--- src/rtl/deser_pkg.sv ---
// ============================================================================
// Module      : deser_pkg
// Description : Shared types and helpers for the flexible deserializer.
// Revision    : 1.0 - initial release
// ============================================================================
`default_nettype none

package deser_pkg;

  typedef enum logic {
    LSB_FIRST_E = 1'b0,
    MSB_FIRST_E = 1'b1
  } bit_order_e;

  // Width able to hold any length from 0 up to and including data_w.
  function automatic int calc_len_w(input int data_w);
    return $clog2(data_w + 1);
  endfunction

endpackage

`default_nettype wire

--- src/rtl/deser_out_hold.sv ---
// ============================================================================
// Module      : deser_out_hold
// Description : One-word valid/ready holding register with drop/overflow flag.
// Revision    : 1.0 - initial release
// ============================================================================
`default_nettype none

module deser_out_hold #(
  parameter int PAYLOAD_W = 21
) (
  input  logic                 clk_i,
  input  logic                 srst_i,
  input  logic                 emit_i,
  input  logic [PAYLOAD_W-1:0] payload_i,
  input  logic                 ready_i,
  output logic [PAYLOAD_W-1:0] payload_o,
  output logic                 val_o,
  output logic                 overflow_o
);

  logic [PAYLOAD_W-1:0] r_payload;
  logic                 r_val;
  logic                 r_ovf;
  logic                 w_load;

  // A held word being accepted this cycle frees the slot for a new one.
  assign w_load = emit_i && (!r_val || ready_i);

  always_ff @(posedge clk_i) begin
    if (srst_i) begin
      r_payload <= '0;
      r_val     <= 1'b0;
      r_ovf     <= 1'b0;
    end else begin
      r_ovf <= emit_i && !w_load;
      if (w_load) begin
        r_payload <= payload_i;
        r_val     <= 1'b1;
      end else if (r_val && ready_i) begin
        r_val <= 1'b0;
      end
    end
  end

  assign payload_o  = r_payload;
  assign val_o      = r_val;
  assign overflow_o = r_ovf;

endmodule

`default_nettype wire

--- src/rtl/deserializer_flex.sv ---
// ============================================================================
// Module      : deserializer_flex
// Description : Serial-to-parallel collector with flush, bit order select and
//               valid/ready output holding register.
// Revision    : 1.0 - initial release
// ============================================================================
`default_nettype none

module deserializer_flex
  import deser_pkg::*;
#(
  parameter int DATA_W    = 16,
  parameter bit MSB_FIRST = 1'b1,
  parameter int LEN_W     = calc_len_w(DATA_W)
) (
  input  logic              clk_i,
  input  logic              srst_i,
  input  logic              data_i,
  input  logic              data_val_i,
  input  logic              flush_i,
  output logic [DATA_W-1:0] deser_data_o,
  output logic [LEN_W-1:0]  deser_len_o,
  output logic              deser_data_val_o,
  input  logic              deser_data_ready_i,
  output logic              overflow_o
);

  localparam bit_order_e c_order = MSB_FIRST ? MSB_FIRST_E : LSB_FIRST_E;

  logic [LEN_W-1:0]  r_cnt;
  logic [DATA_W-1:0] r_sr;
  logic [DATA_W-1:0] w_sr_in;
  logic              w_full;
  logic              w_flush;
  logic              w_emit;
  logic [LEN_W-1:0]  w_len;

  // w_sr_in is the shift register with the current bit already folded in,
  // so a completing or flushed word always includes this cycle's bit.
  generate
    if (c_order == MSB_FIRST_E) begin : g_msb_first
      always_comb begin
        w_sr_in = r_sr;
        if (data_val_i) begin
          w_sr_in = {r_sr[DATA_W-2:0], data_i};
        end
      end
    end else begin : g_lsb_first
      always_comb begin
        w_sr_in = r_sr;
        if (data_val_i) begin
          for (int i = 0; i < DATA_W; i++) begin
            if (LEN_W'(i) == r_cnt) begin
              w_sr_in[i] = data_i;
            end
          end
        end
      end
    end
  endgenerate

  assign w_full  = data_val_i && (r_cnt == LEN_W'(DATA_W - 1));
  assign w_flush = flush_i && ((r_cnt != '0) || data_val_i);
  assign w_emit  = w_full || w_flush;
  assign w_len   = w_full ? LEN_W'(DATA_W) : (r_cnt + LEN_W'(data_val_i));

  always_ff @(posedge clk_i) begin
    if (srst_i) begin
      r_cnt <= '0;
      r_sr  <= '0;
    end else if (w_emit) begin
      r_cnt <= '0;
      r_sr  <= '0;
    end else if (data_val_i) begin
      r_cnt <= r_cnt + LEN_W'(1);
      r_sr  <= w_sr_in;
    end
  end

  deser_out_hold #(
    .PAYLOAD_W (DATA_W + LEN_W)
  ) u_out_hold (
    .clk_i      (clk_i),
    .srst_i     (srst_i),
    .emit_i     (w_emit),
    .payload_i  ({w_sr_in, w_len}),
    .ready_i    (deser_data_ready_i),
    .payload_o  ({deser_data_o, deser_len_o}),
    .val_o      (deser_data_val_o),
    .overflow_o (overflow_o)
  );

endmodule

`default_nettype wire

--- config.mk ---
export PLATFORM = asap7
export DESIGN_NAME = deserializer_flex
export DESIGN_NICKNAME = d
export VERILOG_FILES = /design/src/rtl/deser_pkg.sv /design/src/rtl/deser_out_hold.sv /design/src/rtl/deserializer_flex.sv
export SDC_FILE = /design/constraint.sdc
export NUM_CORES = 1
export LEC_CHECK = 0
export ABC_CLOCK_PERIOD_IN_PS = 372
export BUFFER_PORTS_ARGS = -buffer_cell BUFx2_ASAP7_75t_R
export CAP_MARGIN = 20
export CORE_UTILIZATION = 52
export CORNER = WC
export DETAILED_ROUTE_END_ITERATION = 7
export PLACE_DENSITY_LB_ADDON = 0.2
export RECOVER_POWER = 100
export SYNTH_ARGS = -nofsm -noshare
export SYNTH_HDL_FRONTEND = slang
export SYNTH_SLANG_ARGS = --single-unit
--- constraint.sdc ---
# times in ps, capacitances in fF
create_clock -name clk_i -period 372 [get_ports clk_i]
set_input_delay 37.2 -clock clk_i [delete_from_list [all_inputs] [get_ports clk_i]]
set_output_delay 37.2 -clock clk_i [all_outputs]
set_load 10 [all_outputs]
# Yosys cells after proc, flatten, opt, wreduce, memory -nomap -nowiden
# Index checks and enable logic that the tools add are counted.
[op_classes]
muxes = 4
n_reduce_logical = 13
addsub = 2
n_eq_ne = 1
[ops]
columns = ["op", "n"]
rows = [
  ["$mux W16", 1],
  ["$add A5 B1 Y5", 1],
  ["$add A5 B1 Y5 const B", 1],
  ["$eq A5 B4 Y1 const B", 1],
  ["$logic_and A1 B1 Y1", 5],
  ["$mux W5", 1],
  ["$reduce_bool A5 Y1", 1],
  ["$logic_or A1 B1 Y1", 3],
  ["$logic_not A1 Y1", 2],
  ["$mux W1", 2],
  ["$reduce_bool A2 Y1", 1],
  ["$reduce_or A2 Y1", 1],
]
[totals]
output_inout_bits = 23
input_bits = 6
wordCells = 25
ff_bits = 44

# Logic depth before layout (Yosys ltp)
# Gate-level depths: netlist (run 1).
[depth]
word_depth = 7
depth_mapped = 7
mapped_depth_nobuf = 4

# Cells and area by module
# From an unflattened synthesis (run 1), not the netlist that was laid out.
[unflattened]
hier_cells = 230
area_unflattened_um2 = 31.391
[modules_own_cells]
columns = ["module", "cells_per_inst", "instances", "seq_area_each_um2", "area_each_um2"]
rows = [
  ["deser_out_hold", 120, 1, 6.707, 15.951],
  ["deserializer_flex", 110, 1, 6.124, 15.440],
]

# Worst setup path after synthesis (run 1)
# Ideal clock, no wire load.
[synth_timing]
kind = "register -> register"
startpoint = "reg r_cnt[1]"
endpoint = "reg u_out_hold.r_payload[2], in the netlist u_out_hold.payload_o[2]"
path_buffers = 1
path_slack_ps = -29.3
period_less_slack_ps = 401.3
arrival_time_ps = 372.7
setup_ps = 28.6
required_ps = 343.4
path_stages_with_launch = 6
path_cell_list = "DFFHQNx1 > OR3x1 > OR5x2 > NAND2x2 > BUFx6f > AO31x2"
[synth_between]
elab_chain_cells = 5
elab_cells_between_ends = 9
classes_between = "1 x add/sub; 1 x eq/ne; 1 x mux; 6 x reduce/logical"
[synth_lines]
columns = ["element", "line", "source"]
rows = [
  ["start, declared", "deserializer_flex.sv:30", "logic [LEN_W-1:0] r_cnt;"],
  ["start signal, assigned", "deserializer_flex.sv:75", "r_cnt <= r_cnt + LEN_W'(1);"],
  ["parallel branches: the longest is 5 deep, another holds $add A5 B1 Y5", "-", ""],
  ["end signal, assigned", "deser_out_hold.sv:37", "r_payload <= payload_i;"],
  ["end, declared", "deser_out_hold.sv:21", "logic [PAYLOAD_W-1:0] r_payload;"],
]
# Several ways; the timed one is not identified.
# A chain may end at the register's enable or synchronous reset.

# Worst setup path in the final report (run 1)
[layout_timing]
startpoint = "reg r_cnt[3]"
endpoint = "reg u_out_hold.r_payload[19], in the netlist u_out_hold.payload_o[19]"
[layout_between]
elab_chain_cells = 5
elab_cells_between_ends = 7
classes_between = "1 x eq/ne; 6 x reduce/logical"
[layout_lines]
columns = ["element", "line", "source"]
rows = [
  ["$reduce_bool A5 Y1", "deserializer_flex.sv:63", "assign w_flush = flush_i && ((r_cnt != '0) || data_val_i);"],
  ["$logic_or A1 B1 Y1", "deserializer_flex.sv:63", ""],
  ["$logic_and A1 B1 Y1", "deserializer_flex.sv:63", ""],
  ["$logic_or A1 B1 Y1 *", "deserializer_flex.sv:64", "assign w_emit = w_full || w_flush;"],
  ["$logic_and A1 B1 Y1 *", "deser_out_hold.sv:27", "assign w_load = emit_i && (!r_val || ready_i);"],
]
# Mark *: on every way between the ends. The rest lies on a longest branch, timed or not.

==> flow_summary.json, run 1 <==
{
  "track_usage": 0.0668,
  "final-hold-violation-count": 0,
  "dp_slack_ps": 3.53,
  "clkSlewWorstSetupHoldPaths_ps": 65,
  "p_sw_frac": 0.291,
  "switchingPower_uw": 67.5,
  "fp.dieW_um": 9.82,
  "final_max_slew_viol_count": 0,
  "grt_pass1_wl_um": 840,
  "fillers": 340,
  "critPathKind": "reg -> reg",
  "via_per_inst": 6.57,
  "clock_latency_ps": 84,
  "routed_wirelength_um": 513,
  "cts_max_level": 2,
  "stdcell_count": 322,
  "drt-wirelength-per-cell_um": 1.59,
  "finalCritPeriodShare": 1.01,
  "seqPwrFrac": 0.516,
  "pwr_density_cell_nw_per_um2": 6590,
  "power.share.clock": 0.288,
  "ir_drop_v": 0.00176,
  "cts_buffers": 5,
  "grt_overflow_total": 0,
  "hold_end": "r_cnt[4]$_SDFFE_PP0P_",
  "ioPinCount": 29,
  "timing.final.ws_setup_ps": -5.52,
  "antenna_cells": 0,
  "firstDrtPassIters": 4,
  "min-delay-path-class": "in -> reg",
  "violations": "negative setup slack",
  "port_buffers": 28,
  "grt_max_degree": 47,
  "layout_min_cycle_time_ps": 378,
  "whs_ps": 7.57,
  "hpwl_um": 357,
  "setup_viol": 14,
  "syn_to_final_growth_pct": 10.5,
  "rows": 28,
  "place_congestion": 0.524,
  "fmax_mhz": 2650,
  "rr_endpoint": "u_out_hold.payload_o[19]$_SDFFE_PP0P_",
  "core-area_um2": 58.8,
  "fin_nets": 271,
  "r2r_cells": 4,
  "critPathLaunch": "r_cnt[3]$_SDFFE_PP0P_",
  "max_cap_violations": 0,
  "ys_seq_area_frac": 0.403,
  "syn_nets": 248,
  "route.detailed.drc": 0,
  "status": "complete, but fails checks",
  "hold_depth": 4,
  "relSlewSlack": 0.611,
  "synth_area_leaders": "DFFHQNx1 (40%), OA211x2 (9.9%), INVx1 (5.9%)",
  "synth_flop_cell": "DFFHQNx1",
  "required_ps": 437,
  "design_area_um2": 35.1,
  "avgSynthCellArea_um2": 0.131,
  "syn-cell-area_um2": 31.8,
  "clock_tree.buffer_depth": 2,
  "p_comb_frac": 0.196,
  "p_int_uw": 164,
  "fin_tns_setup_ps": -34.0,
  "netlist_instances": 242,
  "synth_top_cells_by_count": "DFFHQNx1 (44), INVx1 (43), OA211x2 (27)",
  "cp.arrival_ps": 442,
  "die_y_um": 9.82,
  "cts_num_sinks": 44,
  "synth-async-reset-ratio": 0,
  "synth_seq_cells": 44,
  "tightest_slew_ps": 124,
  "dpl_cell_area_um2": 34.0,
  "drt_iter0_markers": 64,
  "dp_cells": 312,
  "grt_setup_unrepaired": "yes",
  "synth_cell_types": 31,
  "worst-path-max-fanout": 17,
  "end_kind": "register",
  "synth_area_leader_cell": "DFFHQNx1",
  "power.leakage_uw": 0.441,
  "yosys_warnings": 1,
  "dieArea_um2": 96.4,
  "via_count": 2115,
  "synth_top_area_share": 0.403,
  "layout-drive-gt1-share": 0.414,
  "detail-route-antenna-nets": 0,
  "hp-start": "flush_i",
  "skew_ps": 10.3,
  "cts_root_buffer": "BUFx2",
  "yosysMostFrequentCell": "DFFHQNx1",
  "rrSetupSlack_ps": -6,
  "grt_pass1_vias": 1834,
  "start_util": 0.541,
  "timing.rr.start": "r_cnt[3]$_SDFFE_PP0P_",
  "cts_tree": "built",
  "start_kind": "register"
}
==> metrics by stage <==
| stage | utilization | total power [µW] |
|---|---|---|
| after floorplan | - | 165 |
| after global placement | 0.579 | 169 |
| after detailed placement | 0.579 | 169 |
| after CTS | 0.596 | 233 |
| after global routing | 0.598 | 238 |
| final | 0.598 | 232 |
==> cells in the final DEF, fill, tap and decap left out, types with 2 or more instances in the layout <==
cell type,count
AO31x2,3
AND2x2,4
XOR2x2,2
NAND2x1,15
AO21x2,8
OAI21x1,2
AOI21x1,3
BUFx2,44
AND4x1,16
AND3x1,6
BUFx6f,6
AO221x1,4
NOR2x1,4
DFFHQNx1,44
OA211x2,27
INVx1,43
AND4x2,2
AO21x1,9
NOR3x1,3
OA21x2,3
BUFx10,2
OR3x1,2
BUFx3,3
AOI221x1,2
==> worst max-delay path: stages (launching register included) <==
cell      delay (ps)
DFFHQNx1          93
OR3x1             53
OR5x2             97
NAND2x2           66
AO21x2            51
==> flip-flops by register name, summed over array words and instances, names as in the netlist <==
name,flops
r_cnt,5
r_sr,16
u_out_hold.val_o,1
u_out_hold.payload_o,21
u_out_hold.overflow_o,1
==> cell families (layout without fill, tap and decap cells) <==
kind of cell,after synthesis,after routing,synth area share
buf+inv,75,99,0.159
compound gates,64,64,0.247
simple gates,56,56,0.176
flops,44,44,0.403
xor+xnor,3,3,0.0151
==> per-layer routing <==
metal	routed length, µm	GRT usage
M2	218	0.166
M3	234	0.117
M4	43	0.0237
M5	17	0.0199
M6	0	0
M7	0	0
==> cell type report <==
| class | count | area [µm²] | share of cell area |
|---|---|---|---|
| timing repair buffer | 48 | 3.98 | 0.113 |
| clock buffer | 7 | 0.773 | 0.0220 |
| tap | 56 | 1.63 | 0.0465 |
| sequential | 44 | 12.8 | 0.365 |
| clock inverter | 1 | 0.102 | 0.00290 |
| inverter | 43 | 1.88 | 0.0535 |
| multi-input combinational | 123 | 13.9 | 0.397 |
==> power by group through the flow <==
stage                     combinational (µW)  clock, µW  sequential [µW]
after floorplan                         41.4          0              124
after detailed placement                44.7          0              124
after CTS                               45.1       67.8              120
after global routing                    47.2       70.8              120
after global placement                  44.6          0              124
final                                   45.3       66.7              120
==> worst max-delay path by stage <==
stage / end / slack, ps / cells past startpoint
after floorplan: u_out_hold.payload_o[2]$_SDFFE_PP0P_ / -22 / 5
after global placement: u_out_hold.payload_o[15]$_SDFFE_PP0P_ / 7 / 4
after detailed placement: u_out_hold.payload_o[19]$_SDFFE_PP0P_ / 4 / 4
after CTS: u_out_hold.payload_o[6]$_SDFFE_PP0P_ / -5 / 4
after global routing: u_out_hold.payload_o[6]$_SDFFE_PP0P_ / -17 / 4
final: u_out_hold.payload_o[19]$_SDFFE_PP0P_ / -6 / 4
==> what timing repair did <==
action / CTS / global route
endpoints found under the hold margin: 1 / 0
hold buffers: 1 / 0
pin swaps: 1 / 2
setup endpoints to repair: 17 / 37
gates cloned: 0 / 0
setup buffers: 0 / 1
resized for setup: 1 / 2
Note: power is estimated with default switching activity, not from simulation.
==> run 2: changes to the inputs <==
--- a/config.mk
+++ b/config.mk
@@ -11,7 +11,7 @@
 export CORE_UTILIZATION = 52
 export CORNER = WC
 export DETAILED_ROUTE_END_ITERATION = 7
-export PLACE_DENSITY_LB_ADDON = 0.2
+export PLACE_DENSITY = 0.84
 export RECOVER_POWER = 100
 export SYNTH_ARGS = -nofsm -noshare
 export SYNTH_HDL_FRONTEND = slang
==> flow_summary.json, run 2 (synthesis results as in run 1) <==
{
  "power.leakage_uw": 0.454,
  "grt_setup_unrepaired": "yes",
  "via_per_inst": 6.80,
  "final-hold-violation-count": 0,
  "wl_m4_um": 54,
  "path_cells": "OR3x1 -> OR5x2 -> BUFx6f -> AOI221x1 -> OA21x2",
  "layout_min_cycle_time_ps": 380,
  "critPathKind": "reg -> reg",
  "fin_nets": 277,
  "clock_latency_ps": 81,
  "place_congestion": 0.553,
  "ioPinCount": 29,
  "fillers": 289,
  "grt_pass1_vias": 1926,
  "dieArea_um2": 96.4,
  "final_max_slew_viol_count": 0,
  "start_kind": "register",
  "ff_latch_area_um2": 12.8,
  "core-area_um2": 58.8,
  "slowest_delay_ps": 105,
  "clock_tree.buffer_depth": 2,
  "detail-route-antenna-nets": 0,
  "dp_slack_ps": -6.30,
  "setup_viol": 18,
  "antenna_cells": 0,
  "cts_tree": "built",
  "via_count": 2224,
  "dp_cells": 314,
  "violations": "negative setup slack",
  "postLayoutCoreUtil": 0.610,
  "final_cell_mix": "BUFx2 (50), DFFHQNx1 (44), INVx1 (43)",
  "relSlewSlack": 0.646,
  "hpwl_um": 354,
  "final_common_cell": "BUFx2",
  "port_buffers": 28,
  "fmax_mhz": 2630,
  "grt_pass1_wl_um": 820,
  "cts_max_level": 2,
  "pwr_density_cell_nw_per_um2": 6720,
  "cts_buffers": 5,
  "grt_overflow_total": 0,
  "largest_reg_flops": 21,
  "ir_drop_v": 0.00199,
  "die_y_um": 9.82,
  "finalCritPeriodShare": 1.02,
  "grt_max_degree": 47,
  "tightest_slew_ps": 113,
  "required_ps": 432,
  "drt_iter0_markers": 46,
  "timing.final.ws_setup_ps": -8.30,
  "layout-drive-gt1-share": 0.421,
  "skew_ps": 8.02,
  "min-delay-path-class": "in -> reg",
  "routed_wirelength_um": 524,
  "status": "complete, but fails checks",
  "worst-path-max-fanout": 5,
  "stdcell_count": 327,
  "syn_to_final_growth_pct": 12.7,
  "start_util": 0.541,
  "track_usage": 0.0651,
  "max_cap_violations": 0,
  "drt-wirelength-per-cell_um": 1.60,
  "end_kind": "register",
  "cts_num_sinks": 44,
  "cts_root_buffer": "BUFx2",
  "m2_length_um": 197,
  "slowest_stage": "OR5x2",
  "firstDrtPassIters": 4,
  "rows": 28,
  "route.detailed.drc": 0,
  "m3_length_um": 253,
  "multi_input_area_um2": 14.2,
  "clkSlewWorstSetupHoldPaths_ps": 60,
  "fp.dieW_um": 9.82,
  "cp.arrival_ps": 440
}
-- run 2: cell type report --
type / count / area share
sequential: 44 / 0.358
multi-input combinational: 124 / 0.395
timing repair buffer: 53 / 0.121
clock buffer: 7 / 0.0281
inverter: 43 / 0.0525
tap: 56 / 0.0456
-- run 2: per-layer routing --
layer,GRT usage,part of all wire,vias up
M1,-,-,873
M2,0.143,0.38,1178
M3,0.131,0.48,147
M4,0.0196,0.10,26
M5,0.0221,0.036,0
M6,0,0,0
M7,0,0,-
-- run 2: path summary, 6_finish.rpt --
kind                                   startpoint                                    to  slack, ps  cells after the start
max reg2reg                 r_cnt[2]$_SDFFE_PP0P_  u_out_hold.payload_o[4]$_SDFFE_PP0P_         -8                      5
min reg2reg  u_out_hold.payload_o[8]$_SDFFE_PP0P_  u_out_hold.payload_o[8]$_SDFFE_PP0P_        104                      2
max                         r_cnt[2]$_SDFFE_PP0P_  u_out_hold.payload_o[4]$_SDFFE_PP0P_         -8                      5
min                                       flush_i                 r_cnt[4]$_SDFFE_PP0P_          8                      4
-- run 2: power breakdown --
part	total, µW	internal, µW	switching, µW	leakage (µW)
clock network	74.7	40.7	34.0	0.0189
registers	120	117	2.70	0.116
logic	46.4	17.4	28.7	0.320
-- run 2: stage by stage --
step	instance area (µm²)	TNS, ps	hold slack [ps]	total power (µW)
after floorplan	31.8	-347	48.0	165
after global placement	34.2	0	83.8	169
after detailed placement	34.2	-10.1	83.8	169
after CTS	35.6	-164	5.21	241
after global routing	35.8	-292	5.21	246
final	35.8	-102	8.37	241
-- run 2: timing repair --
item / 4_1_cts / 5_1_grt
setup buffers: 1 / 0
gates cloned: 2 / 1
setup endpoints to repair: 18 / 21
endpoints found under the hold margin: 8 / 0
pin swaps: 2 / 2
resized for setup: 2 / 0
hold buffers: 2 / 0
-- run 2: critical path, delay by kind of cell, from the launching register on --
family | cells | cell delay (ps)
and+or+nand+nor | 2 | 160
DFF | 1 | 99
AOI/OAI and AO/OA | 2 | 58
buffers and inverters | 1 | 42
==> run 3: changes to the inputs <==
--- a/config.mk
+++ b/config.mk
@@ -8,6 +8,7 @@
 export ABC_CLOCK_PERIOD_IN_PS = 372
 export BUFFER_PORTS_ARGS = -buffer_cell BUFx2_ASAP7_75t_R
 export CAP_MARGIN = 20
+export CORE_ASPECT_RATIO = 1.1
 export CORE_UTILIZATION = 52
 export CORNER = WC
 export DETAILED_ROUTE_END_ITERATION = 7
==> flow_summary.json, run 3 (synthesis results as in run 1) <==
{
  "dp_slack_ps": 2.14,
  "cts_num_sinks": 44,
  "rows": 30,
  "status": "complete, but fails checks",
  "min-delay-path-class": "in -> reg",
  "final_common_cell": "BUFx2",
  "clock_tree.buffer_depth": 2,
  "via_count": 2183,
  "cts_max_level": 2,
  "syn_to_final_growth_pct": 12.0,
  "port_buffers": 28,
  "grt_max_degree": 47,
  "fmax_mhz": 2600,
  "layout_min_cycle_time_ps": 384,
  "ioPinCount": 29,
  "fp.dieW_um": 9.46,
  "drt-wirelength-per-cell_um": 1.57,
  "cts_root_buffer": "BUFx2",
  "max_cap_violations": 0,
  "layout-drive-gt1-share": 0.427,
  "clkSlewWorstSetupHoldPaths_ps": 62,
  "grt_pass1_vias": 1869,
  "routed_wirelength_um": 523,
  "end_kind": "register",
  "dieArea_um2": 96.5,
  "final-hold-violation-count": 0,
  "cts_tree": "built",
  "grt_use_m3": 0.119,
  "tightest_slew_ps": 115,
  "ir_drop_v": 0.00159,
  "m2_usage": 0.153,
  "relSlewSlack": 0.640,
  "cts_buffers": 5,
  "finalCritPeriodShare": 1.03,
  "stdcell_count": 334,
  "grt_overflow_total": 0,
  "grt_pass1_wl_um": 812,
  "drt_iter0_markers": 105,
  "track_usage": 0.0654,
  "die_y_um": 10.2,
  "largest_reg_flops": 21,
  "pwr_density_cell_nw_per_um2": 6160,
  "skew_ps": 8.45,
  "dp_cells": 320,
  "critPathKind": "reg -> reg",
  "final_cell_mix": "BUFx2 (49), DFFHQNx1 (44), INVx1 (43)",
  "firstDrtPassIters": 4,
  "hpwl_um": 366,
  "place_congestion": 0.556,
  "via_per_inst": 6.54,
  "detail-route-antenna-nets": 0,
  "start_util": 0.531,
  "required_ps": 436,
  "antenna_cells": 0,
  "timing.final.ws_setup_ps": -12.2,
  "top_usage_layer": "M2",
  "grt_setup_unrepaired": "yes",
  "core-area_um2": 59.9,
  "route.detailed.drc": 0,
  "fin_nets": 279,
  "grtUsagem4": 0.0205,
  "worst-path-max-fanout": 8,
  "violations": "negative setup slack",
  "clock_latency_ps": 85,
  "setup_viol": 22,
  "cp.arrival_ps": 448,
  "fillers": 309,
  "final_max_slew_viol_count": 0,
  "power.leakage_uw": 0.447,
  "start_kind": "register"
}
-- run 3: cell count changes in the layout (fill, tap and decap cells not counted) --
cell,change
BUFx3,+4
BUFx6f,-2
AO31x2,-1
BUFx10,-1
BUFx2,-1
BUFx24,-1
BUFx4f,+1
BUFx5,+1
INVx3,+1
INVx5,+1
NAND2x2,+1
-- run 3: cell type report --
class | instances | area [µm²] | share of cell area
sequential | 44 | 12.8 | 0.360
clock inverter | 2 | 0.175 | 0.00491
inverter | 43 | 1.88 | 0.0528
tap | 60 | 1.75 | 0.0491
clock buffer | 6 | 0.481 | 0.0135
timing repair buffer | 55 | 4.43 | 0.124
multi-input combinational | 124 | 14.1 | 0.395
-- run 3: what timing repair did --
action	in CTS	in global routing
gates resized for setup	1	2
endpoints found under the setup margin	21	37
hold buffers	2	0
pin swaps	2	0
cloned	0	1
setup buffers	0	3
endpoints found under the hold margin	3	0
-- run 3: per-stage QoR --
stage	setup TNS, ps	power, µW	area (µm²)	util	hold WS, ps
detailed placement	0	169	34.4	0.574	85.0
floorplan	-347	165	31.8	-	48.0
finish	-178	220	35.6	0.594	4.79
global placement	0	169	34.4	0.574	84.5
CTS	-140	219	35.2	0.588	4.71
global route	-445	225	35.6	0.594	2.66
-- run 3: power by group --
part / internal, µW / total, µW / switching (µW)
registers: 117 / 120 / 2.67
clock network: 17.1 / 54.2 / 37.0
logic: 17.0 / 45.8 / 28.5
total: 151 / 220 / 68.2
-- run 3: worst paths after layout --
kind	from	endpoint	slack (ps)	cells past startpoint
worst max-delay path	r_cnt[3]$_SDFFE_PP0P_	u_out_hold.payload_o[3]$_SDFFE_PP0P_	-12	5
worst min-delay path	srst_i	u_out_hold.overflow_o$_SDFF_PP0_	5	4
worst max register to register	r_cnt[3]$_SDFFE_PP0P_	u_out_hold.payload_o[3]$_SDFFE_PP0P_	-12	5
worst min register to register	u_out_hold.payload_o[0]$_SDFFE_PP0P_	u_out_hold.payload_o[0]$_SDFFE_PP0P_	104	2
-- run 3: critical path: stages, from the launching register on --
cell and delay (ps):
DFFHQNx1 93, OR3x1 55, OR5x2 101, BUFx3 42
NAND2x2 34, AO31x2 37
-- run 3: routing by layer --
layer  vias up  wire length [µm]
M7           -                 0
M6           0                 0
M4          24                45
M1         876                 -
M3         116               244
M2        1167               211
M5           0                21
